[src/rtl/operand_fetch_stage.sv]
`default_nettype none
// ============================================================================
// Module      : operand_fetch_stage
// Description : RISC-V decode / operand-fetch stage feeding the ID/EX register.
//               Decodes the incoming instruction, drives the register file read
//               addresses, resolves both source operands through the EX and WB
//               bypass paths, detects load-use hazards and builds the immediate.
//               Results are registered into ID/EX with flush > stall > normal
//               priority.
// Ports       : clock/clear          - clock, asynchronous active-high reset
//               inValid/inInstr/inPc - instruction from fetch
//               inReady              - instruction accepted this cycle
//               flush                - kill the instruction being accepted
//               addrA/addrB          - register file read addresses (comb)
//               dataA/dataB          - register file read data (comb)
//               ex*/wb*              - bypass and hazard sources
//               out*                 - ID/EX pipeline register contents
// Revision    : 1.0 - initial release
// ============================================================================
module operand_fetch_stage #(
  parameter int width     = 32,
  parameter int addrWidth = 5
) (
  input  logic                 clock,
  input  logic                 clear,
  input  logic                 inValid,
  input  logic [31:0]          inInstr,
  input  logic [width-1:0]     inPc,
  output logic                 inReady,
  input  logic                 flush,
  output logic [addrWidth-1:0] addrA,
  output logic [addrWidth-1:0] addrB,
  input  logic [width-1:0]     dataA,
  input  logic [width-1:0]     dataB,
  input  logic                 exRegWrite,
  input  logic                 exMemRead,
  input  logic [addrWidth-1:0] exRd,
  input  logic [width-1:0]     exResult,
  input  logic                 wbRegWrite,
  input  logic [addrWidth-1:0] wbRd,
  input  logic [width-1:0]     wbData,
  output logic                 outValid,
  output logic [width-1:0]     outPc,
  output logic [31:0]          outInstr,
  output logic [width-1:0]     outRs1Val,
  output logic [width-1:0]     outRs2Val,
  output logic [width-1:0]     outImm,
  output logic [addrWidth-1:0] outRd
);

  localparam logic [6:0] opc_r      = 7'b0110011;
  localparam logic [6:0] opc_i_alu  = 7'b0010011;
  localparam logic [6:0] opc_load   = 7'b0000011;
  localparam logic [6:0] opc_jalr   = 7'b1100111;
  localparam logic [6:0] opc_store  = 7'b0100011;
  localparam logic [6:0] opc_branch = 7'b1100011;
  localparam logic [6:0] opc_lui    = 7'b0110111;
  localparam logic [6:0] opc_auipc  = 7'b0010111;
  localparam logic [6:0] opc_jal    = 7'b1101111;

  logic [6:0]           opcode;
  logic [addrWidth-1:0] rs1;
  logic [addrWidth-1:0] rs2;
  logic [addrWidth-1:0] rd;
  logic                 uses_rs1;
  logic                 uses_rs2;
  logic [31:0]          imm32;
  logic [width-1:0]     imm_ext;
  logic [width-1:0]     rs1_val;
  logic [width-1:0]     rs2_val;
  logic                 ex_load_hit;
  logic                 stall;

  assign opcode = inInstr[6:0];
  assign rs1    = addrWidth'(inInstr[19:15]);
  assign rs2    = addrWidth'(inInstr[24:20]);
  assign rd     = addrWidth'(inInstr[11:7]);
  assign addrA  = rs1;
  assign addrB  = rs2;

  // Source usage and immediate format selected by opcode.
  always_comb begin
    uses_rs1 = 1'b0;
    uses_rs2 = 1'b0;
    imm32    = 32'd0;
    case (opcode)
      opc_r: begin
        uses_rs1 = 1'b1;
        uses_rs2 = 1'b1;
      end
      opc_i_alu, opc_load, opc_jalr: begin
        uses_rs1 = 1'b1;
        imm32    = {{20{inInstr[31]}}, inInstr[31:20]};
      end
      opc_store: begin
        uses_rs1 = 1'b1;
        uses_rs2 = 1'b1;
        imm32    = {{20{inInstr[31]}}, inInstr[31:25], inInstr[11:7]};
      end
      opc_branch: begin
        uses_rs1 = 1'b1;
        uses_rs2 = 1'b1;
        imm32    = {{19{inInstr[31]}}, inInstr[31], inInstr[7],
                    inInstr[30:25], inInstr[11:8], 1'b0};
      end
      opc_lui, opc_auipc: begin
        imm32 = {inInstr[31:12], 12'd0};
      end
      opc_jal: begin
        imm32 = {{11{inInstr[31]}}, inInstr[31], inInstr[19:12],
                 inInstr[20], inInstr[30:21], 1'b0};
      end
      default: begin
        imm32 = 32'd0;
      end
    endcase
  end

  // The 32-bit immediate is already sign-correct; widen it arithmetically.
  assign imm_ext = width'($signed(imm32));

  // x0 is hard-wired, then EX (non-load) wins over WB, then the register file.
  // The WB bypass is needed because the register file write lands only at
  // the next edge.
  function automatic logic [width-1:0] resolve(
    input logic [addrWidth-1:0] rs,
    input logic [width-1:0]     rf_val,
    input logic                 ex_we,
    input logic                 ex_ld,
    input logic [addrWidth-1:0] ex_rd,
    input logic [width-1:0]     ex_val,
    input logic                 wb_we,
    input logic [addrWidth-1:0] wb_rd,
    input logic [width-1:0]     wb_val
  );
    if (rs == '0)                            return '0;
    else if (ex_we && !ex_ld && ex_rd == rs) return ex_val;
    else if (wb_we && wb_rd == rs)           return wb_val;
    else                                     return rf_val;
  endfunction

  assign rs1_val = resolve(rs1, dataA, exRegWrite, exMemRead, exRd, exResult,
                           wbRegWrite, wbRd, wbData);
  assign rs2_val = resolve(rs2, dataB, exRegWrite, exMemRead, exRd, exResult,
                           wbRegWrite, wbRd, wbData);

  // A load in EX only blocks this instruction if a source it actually reads
  // matches; the loaded value reaches WB one cycle later, so one bubble is enough.
  assign ex_load_hit = exRegWrite && exMemRead && (exRd != '0);
  assign stall       = inValid && ex_load_hit &&
                       ((uses_rs1 && exRd == rs1) || (uses_rs2 && exRd == rs2));
  // A flushed instruction is dropped, so it must not be held in fetch.
  assign inReady     = !stall || flush;

  always_ff @(posedge clock or posedge clear) begin
    if (clear) begin
      outValid  <= 1'b0;
      outPc     <= '0;
      outInstr  <= '0;
      outRs1Val <= '0;
      outRs2Val <= '0;
      outImm    <= '0;
      outRd     <= '0;
    end else if (flush || stall) begin
      outValid  <= 1'b0;
    end else begin
      outValid  <= inValid;
      outPc     <= inPc;
      outInstr  <= inInstr;
      outRs1Val <= rs1_val;
      outRs2Val <= rs2_val;
      outImm    <= imm_ext;
      outRd     <= rd;
    end
  end

endmodule
`default_nettype wire

[config.mk]
export PLATFORM = asap7
export DESIGN_NAME = operand_fetch_stage
export DESIGN_NICKNAME = d
export VERILOG_FILES = /design/src/rtl/operand_fetch_stage.sv
export SDC_FILE = /design/constraint.sdc
export NUM_CORES = 1
export LEC_CHECK = 0
export BUFFER_PORTS_ARGS = -buffer_cell BUFx4_ASAP7_75t_R
export CORE_AREA = 1 1 17.6 17.8
export CORNER = WC
export CTS_CLUSTER_SIZE = 40
export DETAILED_ROUTE_END_ITERATION = 10
export DIE_AREA = 0 0 18.6 18.8
export PLACE_DENSITY = 0.9
export SLEW_MARGIN = 30
export SYNTH_ARGS = -nofsm -noshare
export SYNTH_HDL_FRONTEND = slang
export SYNTH_SLANG_ARGS = --single-unit
export TNS_END_PERCENT = 50
[constraint.sdc]
# times in ps, capacitances in fF
create_clock -name clock -period 1220 [get_ports clock]
set_clock_uncertainty 15 [all_clocks]
set_input_delay 305 -clock clock [delete_from_list [all_inputs] [get_ports clock]]
set_output_delay 305 -clock clock [all_outputs]
set_load 5 [all_outputs]
==> reports/qor.txt, run 1 <==
Core Footprint - 272.2 sq um
Placed inst area - 177.1 sq um
Synth area leader - DFFASRHQNx1
CTS tree - built
Hold Path Cell Cnt - 1
Row cnt - 61
Share of power burned in registers - 34.9%
Multi-input logic area - 57.40 sq um
Number of distinct library cells after synthesis - 34
# port buffers - 385
Largest net degree at the start of global routing - 100
RSZ-0062 raised after global routing - false
Detailed placement HPWL - 2931 microns
Critical path launch point type - primary input
Synth top area share - 43.46%
Asr flop ratio synth - 100.0%
Share of layout cells above drive strength 1 - 44.67%
Final instance area - 185.5 sq um
Final setup viols - 0
Sw Ratio - 35.15%
Final Cycle Share - 75.87%
Final hold violations - 0
Via density per instance - 7.338
Final WL - 4046 microns
Number of diodes - 0
Leakage - 1907 nW
Outcome - finished clean
Clk sinks - 161
Worst VDD drop - 1.548 mV
Area growth, synth to finish - 32.09%
Crit path max fanout - 6
Post-CTS Hold Fix Bufs - 0
Top_reg_cell synth - DFFASRHQNx1
Vias in the first global route - 10652
Compound-Gate Fraction of Synth Area - 23.20%
IO Pins - 386
Post-route ant nets - 0
Reg area - 61.03 sq um
H-Tree Level Count - 4
Pwr/cell area - 1832 mW/mm^2
CTS Buf Count - 17
Global route total overflow - 0
Worst-skew pair later-pin latency - 126 ps
Leading post-synthesis cells by cell area - DFFASRHQNx1, AO221x1, OA21x2
Fraction of the mapped netlist area in simple logic gates - 16.05%
Die H - 18.80 microns
Pint - 218.5 uW
Sw Pwr - 119.5 uW
Synth Register Bits - 161
Worst EP required - 900 ps
HP Class - reg -> reg
Synthesized-area fraction occupied by adder cells - 0%
DRT Pass-1 Iters - 5
Via count of the routed design - 11704
Final TNS setup - 0 ps
Xor/xnor share of the synthesized area - 1.620%
Initial DRC Count - 452
Combinational power share - 33.5%
MaxCap Viol Count - 0
# DRC - 0
Fin. max-slew vios - 0
Worst endpoint data arrival time - 606 ps
First-pass GRT wire length - 5881 microns
Clk slew on worst S/H paths - 28 ps
Fin nets - 1669
Maximum clock insertion buffer count - 2
Largest family of logic cells by synthesized area - compound AO/OA/AOI/OAI gates
Per-cell routed wire length - 2.537 microns
Fillcell total - 1245
Pin slew with the least headroom to its limit - 213.0 ps
Starting Density - 51.60%
Power share of the clock group - 31.6%
R2R depth - 2
Root Driver - BUFx4
WS Path Type - in -> out
Warnings, synthesis - 1
Average size of a mapped cell - 0.1370 sq um
Cells after Synth - 1025
Die ar. - 349.7 sq um
Final min period - 925.6 ps
Post-CTS resize count - 0
Die W - 18.60 microns
Syn Std Cell Area - 140.4 sq um
Tot GR Track Use - 13.53%
Critical Path Sink Type - primary output
Peak Freq - 1.080 GHz
Slew headroom - 33.42%
# Post-CTS Setup Buffers - 0
GP Congestion - 0.5865
Post-synthesis sequential area ratio - 43.46%
-- registers in the layout (all words and copies together), names as in the netlist --
register / count
outRs1Val: 32
outPc: 32
outInstr: 32
outValid: 1
outRs2Val: 32
outImm: 32
-- metrics by stage --
step / utilization (%) / total power [mW] / hold slack (ps) / instances / setup slack, ps
after floorplan: - / 0.1976 / 65.68 / 1185 / 128.1
after global placement: 65.08 / 0.2305 / 68.04 / 1553 / 302.3
after detailed placement: 65.08 / 0.2316 / 68.97 / 1553 / 296.6
after CTS: 67.31 / 0.3378 / 69.18 / 1585 / 296.0
after global routing: 68.16 / 0.3486 / 69.52 / 1595 / 288.5
final: 68.16 / 0.3398 / 68.50 / 1595 / 294.4
-- layout make-up --
cell class	instances	share of cell area, %
Sequential cell	161	32.90
Multi-Input combinational cell	536	30.95
Timing Repair Buffer	407	22.99
Inverter	176	4.174
Tie cell	161	3.797
Tap cell	122	1.918
Clock buffer	18	1.910
Clock inverter	14	1.360
-- cell usage in the layout (no fill, tap or decap), types with 3 or more instances in the layout --
master / synthesis / layout
XNOR2x2: 11 / 11
BUFx16f: 0 / 4
NAND2x1: 90 / 90
OR5x1: 3 / 3
OR2x2: 66 / 66
BUFx6f: 14 / 5
TIEHIx1: 1 / 161
AOI21x1: 16 / 16
BUFx2: 62 / 7
CKINVDCx5p33: 0 / 3
AND3x1: 38 / 38
AO221x1: 64 / 64
AO21x1: 24 / 23
BUFx10: 0 / 18
OA211x2: 3 / 3
INVx1: 176 / 175
INVx3: 0 / 4
AO32x1: 68 / 68
AOI221x1: 5 / 5
OA21x2: 90 / 90
AND2x2: 39 / 39
DFFASRHQNx1: 161 / 161
BUFx4: 0 / 387
-- worst max-delay path, cell delays in order --
cell     delay (ps)
BUFx4            42
XNOR2x2          48
AND5x2           66
AO31x2           44
NAND2x1          16
OR2x2            35
BUFx4            47
-- final timing paths --
check | from | to | slack [ps]
worst min-delay path | outImm[8] | outImm[8] | 68
worst min register to register | outImm[8] | outImm[8] | 68
worst max-delay path | inInstr[15] | inReady | 294
min in group asynchronous | clear | outRs2Val[26] | 221
max in group asynchronous | clear | outImm[13] | 718
worst max register to register | outInstr[1] | outInstr[1] | 1006
-- logic make-up after synthesis --
kind of cell | after synthesis
AOI/OAI and AO/OA | 274
xor gates and xnor gates | 14
buffers and inverters | 327
other | 1
DFF | 161
and+or+nand+nor | 248
-- routing by layer --
layer  track usage [%]  wire length [microns]
M2               28.33                   1118
M3               26.39                   1882
M4               6.624                    715
M5               5.798                    330
M6                   0                      0
M7                   0                      0
-- Yosys cell counts, types with 5 or more instances --
master / n
BUFx3: 66
AO21x1: 24
NAND2x1: 90
AND3x1: 38
BUFx12f: 6
DFFASRHQNx1: 161
AOI21x1: 16
INVx1: 176
AND2x2: 39
BUFx6f: 14
AOI221x1: 5
BUFx2: 62
AO221x1: 64
OA21x2: 90
AO32x1: 68
OR2x2: 66
XNOR2x2: 11
-- power groups by stage --
| stage | logic, mW | clock network [mW] | registers (mW) |
|---|---|---|---|
| final | 0.114 | 0.107 | 0.119 |
| after global routing | 0.117 | 0.112 | 0.119 |
| after CTS | 0.111 | 0.108 | 0.119 |
| after detailed placement | 0.111 | 0 | 0.121 |
| after global placement | 0.110 | 0 | 0.121 |
| after floorplan | 0.0769 | 0 | 0.121 |
(Power assumes the default switching activity.)
==> inputs of run 2 (changes only) <==
--- a/config.mk
+++ b/config.mk
@@ -6,12 +6,12 @@
 export NUM_CORES = 1
 export LEC_CHECK = 0
 export BUFFER_PORTS_ARGS = -buffer_cell BUFx4_ASAP7_75t_R
-export CORE_AREA = 1 1 17.6 17.8
+export CORE_AREA = 1 1 18.4 18.6
 export CORNER = WC
 export CTS_CLUSTER_SIZE = 40
 export DETAILED_ROUTE_END_ITERATION = 10
-export DIE_AREA = 0 0 18.6 18.8
-export PLACE_DENSITY = 0.9
+export DIE_AREA = 0 0 19.4 19.6
+export PLACE_DENSITY = 0.86
 export SLEW_MARGIN = 30
 export SYNTH_ARGS = -nofsm -noshare
 export SYNTH_HDL_FRONTEND = slang
==> constraint.sdc (replaced) <==
# times in ps, capacitances in fF
create_clock -name clock -period 810 [get_ports clock]
set_clock_uncertainty 15 [all_clocks]
set_input_delay 202.5 -clock clock [delete_from_list [all_inputs] [get_ports clock]]
set_output_delay 202.5 -clock clock [all_outputs]
set_load 5 [all_outputs]
==> reports/qor.txt, run 2 (synthesis gave the netlist of run 1 again) <==
Outcome - finished clean
DRT Pass-1 Iters - 4
Area growth, synth to finish - 31.96%
GP Congestion - 0.6004
Final WL - 3989 microns
# DRC - 0
# port buffers - 385
CTS Buf Count - 17
Fin nets - 1669
Most common cell after layout, fill and taps aside - BUFx4
H-Tree Level Count - 4
Maximum clock insertion buffer count - 2
Pin slew with the least headroom to its limit - 218.8 ps
Via density per instance - 7.282
Pwr Total - 515.3 uW
Final min period - 718.4 ps
Worst endpoint data arrival time - 501 ps
Post-CTS resize count - 0
HP Class - reg -> reg
Crit path max fanout - 6
Critical Path Sink Type - primary output
Via count of the routed design - 11659
Die W - 19.40 microns
Vias in the first global route - 10395
Per-cell routed wire length - 2.492 microns
Die ar. - 380.2 sq um
CTS tree - built
RSZ-0062 raised after global routing - false
Share of layout cells above drive strength 1 - 44.67%
MaxCap Viol Count - 0
Detailed placement HPWL - 2961 microns
Clk slew on worst S/H paths - 30 ps
Worst-skew pair later-pin latency - 126 ps
Root Driver - BUFx4
Largest net degree at the start of global routing - 77
Starting Density - 46.88%
WL M2 - 1179 microns
Worst VDD drop - 1.256 mV
Global route total overflow - 0
Commonest cells after routing, fill and taps aside - BUFx4, INVx1, DFFASRHQNx1, TIEHIx1
Number of diodes - 0
Post-route ant nets - 0
Fillcell total - 1448
Leakage - 1896 nW
Tot GR Track Use - 12.40%
Fin. max-slew vios - 0
M3 wire length - 1872 microns
Worst hold margin - 68.30 ps
Final hold violations - 0
Core Util, Final - 61.86%
Clk sinks - 161
IO Pins - 386
Critical path launch point type - primary input
Final setup viols - 0
WS Path Type - in -> out
Pwr/cell area - 2781 mW/mm^2
Peak Freq - 1.392 GHz
Core Footprint - 299.5 sq um
First-pass GRT wire length - 5905 microns
Post-CTS Hold Fix Bufs - 0
Final TNS setup - 0 ps
Initial DRC Count - 383
DR WL M4 - 616 microns
# Post-CTS Setup Buffers - 0
Slew headroom - 31.64%
Final Cycle Share - 88.69%
Die H - 19.60 microns
Worst EP required - 593 ps
Row cnt - 64
-- run 2: cell types whose count changed in the layout (fill, tap and decap cells not counted), sizes merged --
cell / change
BUF: -1
CKINVDC: +1
-- run 2: worst paths after layout --
kind	startpoint	endpoint	slack [ps]	cells past startpoint
setup / recovery	inInstr[15]	inReady	92	7
hold / removal	outImm[10]	outImm[10]	68	1
setup reg to reg	outImm[17]	outImm[17]	598	2
hold reg to reg	outImm[10]	outImm[10]	68	1
max in group asynchronous	clear	outImm[0]	507	4
min in group asynchronous	clear	outRs1Val[28]	78	2
-- run 2: per-layer routing --
layer  share of wire (%)  vias up  global-route usage (%)
M1                     -     4085                       -
M2                    30     6052                   26.04
M3                    47     1224                   24.17
M4                    15      298                   5.163
M5                   8.0        0                   5.790
M6                     0        0                       0
M7                     0        -                       0
-- run 2: cell type report --
class                           instances  area (sq um)  share of cell area, %
Clock buffer                           17         3.368                  1.818
Multi-Input combinational cell        536         57.40                  30.98
Clock inverter                         15         3.076                  1.660
Timing Repair Buffer                  407         41.87                  22.60
Inverter                              176         7.771                  4.194
Sequential cell                       161         61.03                  32.94
Tap cell                              128         3.732                  2.014
Tie cell                              161         7.042                  3.800
-- run 2: through the flow --
stage               std cells  setup WS, ps  instance area (sq um)
detailed placement       1567         95.31                  178.2
global placement         1567         96.35                  178.2
finish                   1601         91.61                  185.3
CTS                      1599         94.21                  184.7
global route             1601         88.69                  185.3
floorplan                1185         180.2                  147.4
-- run 2: report_power, final --
group	total [mW]	switching [mW]	internal (mW)
registers	0.179	0.00956	0.169
logic	0.168	0.0883	0.0784
clock network	0.169	0.0879	0.0806
-- run 2: critical path: stages --
cell and delay [ps]:
BUFx4 42, XNOR2x2 47, AND5x2 66, AO31x2 44, NAND2x1 15, OR2x2 35, BUFx4 48
==> inputs of run 3 (changes only) <==
--- a/config.mk
+++ b/config.mk
@@ -6,11 +6,11 @@
 export NUM_CORES = 1
 export LEC_CHECK = 0
 export BUFFER_PORTS_ARGS = -buffer_cell BUFx4_ASAP7_75t_R
-export CORE_AREA = 1 1 18.4 18.6
+export CORE_AREA = 2 2 19.4 19.6
 export CORNER = WC
 export CTS_CLUSTER_SIZE = 40
 export DETAILED_ROUTE_END_ITERATION = 10
-export DIE_AREA = 0 0 19.4 19.6
+export DIE_AREA = 0 0 21.4 21.6
 export PLACE_DENSITY = 0.86
 export SLEW_MARGIN = 30
 export SYNTH_ARGS = -nofsm -noshare
==> reports/qor.txt, run 3 (synthesis gave the netlist of run 1 again) <==
WL M2 - 1218 microns
Tot GR Track Use - 11.25%
RSZ-0062 raised after global routing - false
M3 wire length - 2022 microns
GP Congestion - 0.5966
Crit path max fanout - 6
Critical Path Sink Type - primary output
Worst-skew pair later-pin latency - 127 ps
Share of layout cells above drive strength 1 - 44.56%
First-pass GRT wire length - 6381 microns
Final setup viols - 0
Post-route ant nets - 0
CTS Buf Count - 17
Hold Path Cell Cnt - 1
Worst VDD drop - 1.346 mV
Outcome - finished clean
Detailed placement HPWL - 3374 microns
Peak Freq - 1.389 GHz
Most common cell after layout, fill and taps aside - BUFx4
Clk sinks - 161
Critical path launch point type - primary input
R2R depth - 2
Initial DRC Count - 352
DR WL M4 - 763 microns
# DRC - 0
Fin nets - 1666
Post-CTS Hold Fix Bufs - 0
Root Driver - BUFx4
CTS tree - built
Via density per instance - 7.314
Fin. max-slew vios - 0
Final WL - 4457 microns
Core Footprint - 299.5 sq um
WS Path Type - in -> out
Largest net degree at the start of global routing - 81
Clk slew on worst S/H paths - 29 ps
Commonest cells after routing, fill and taps aside - BUFx4, INVx1, DFFASRHQNx1, TIEHIx1
Worst endpoint data arrival time - 502 ps
Maximum clock insertion buffer count - 2
Final Cycle Share - 88.87%
Leakage - 1887 nW
Slew headroom - 33.17%
Per-cell routed wire length - 2.789 microns
Die ar. - 462.2 sq um
Die H - 21.60 microns
Final TNS setup - 0 ps
Pin slew with the least headroom to its limit - 213.9 ps
DR top layer - M6
IO Pins - 386
# Post-CTS Setup Buffers - 0
Post-CTS resize count - 0
Vias in the first global route - 10466
HP Class - reg -> reg
Via count of the routed design - 11687
Area growth, synth to finish - 31.10%
H-Tree Level Count - 4
# port buffers - 385
Final hold violations - 0
Worst EP required - 593 ps
Pwr/cell area - 2794 mW/mm^2
Number of diodes - 0
Die W - 21.40 microns
MaxCap Viol Count - 0
Final min period - 719.8 ps
Pwr Total - 514.3 uW
Row cnt - 64
Global route total overflow - 0
DRT Pass-1 Iters - 4
Core Util, Final - 61.46%
Starting Density - 46.88%
run 3: final timing paths:
check	startpoint	end	slack, ps
max	inInstr[15]	inReady	90
min	outImm[7]	outImm[7]	70
max reg2reg	outImm[26]	outImm[26]	596
min reg2reg	outImm[7]	outImm[7]	70
max in group asynchronous	clear	outRs1Val[12]	500
min in group asynchronous	clear	outPc[11]	81
run 3: worst max-delay path, cell delays in order:
cell	delay [ps]
BUFx4	42
XNOR2x2	47
AND5x2	67
AO31x2	45
NAND2x1	15
OR2x2	35
BUFx4	47
run 3: metal layers:
layer  track usage (%)  up-vias
M7                   0        -
M6                   0        0
M5               6.373        9
M4               6.787      315
M3               21.41     1186
M2               21.15     6098
M1                   -     4079
run 3: report_power, final:
group          switching, mW  total (mW)  internal (mW)
Clock                 0.0826       0.167         0.0843
Combinational         0.0891       0.169         0.0783
Sequential           0.00953       0.179          0.169
Total                  0.181       0.514          0.331
run 3: layout make-up:
type | instances | area, sq um
repair buffers | 404 | 41.49
inverters | 176 | 7.771
tie cells | 161 | 7.042
multi-input cells | 536 | 57.40
flip-flops and latches | 161 | 61.03
clock buffers | 19 | 3.747
fillers | 1430 | 115.4
well taps | 128 | 3.732
clock inverters | 13 | 1.866
run 3: metrics by stage:
stage	worst slack (ps)	hold WS [ps]	instance area (sq um)	cells
floorplan	180.2	65.68	147.4	1185
global placement	93.93	69.15	177.8	1564
detailed placement	92.33	69.46	177.8	1564
CTS	91.48	69.49	183.4	1596
global route	83.47	71.99	184.1	1598
finish	90.18	69.82	184.1	1598
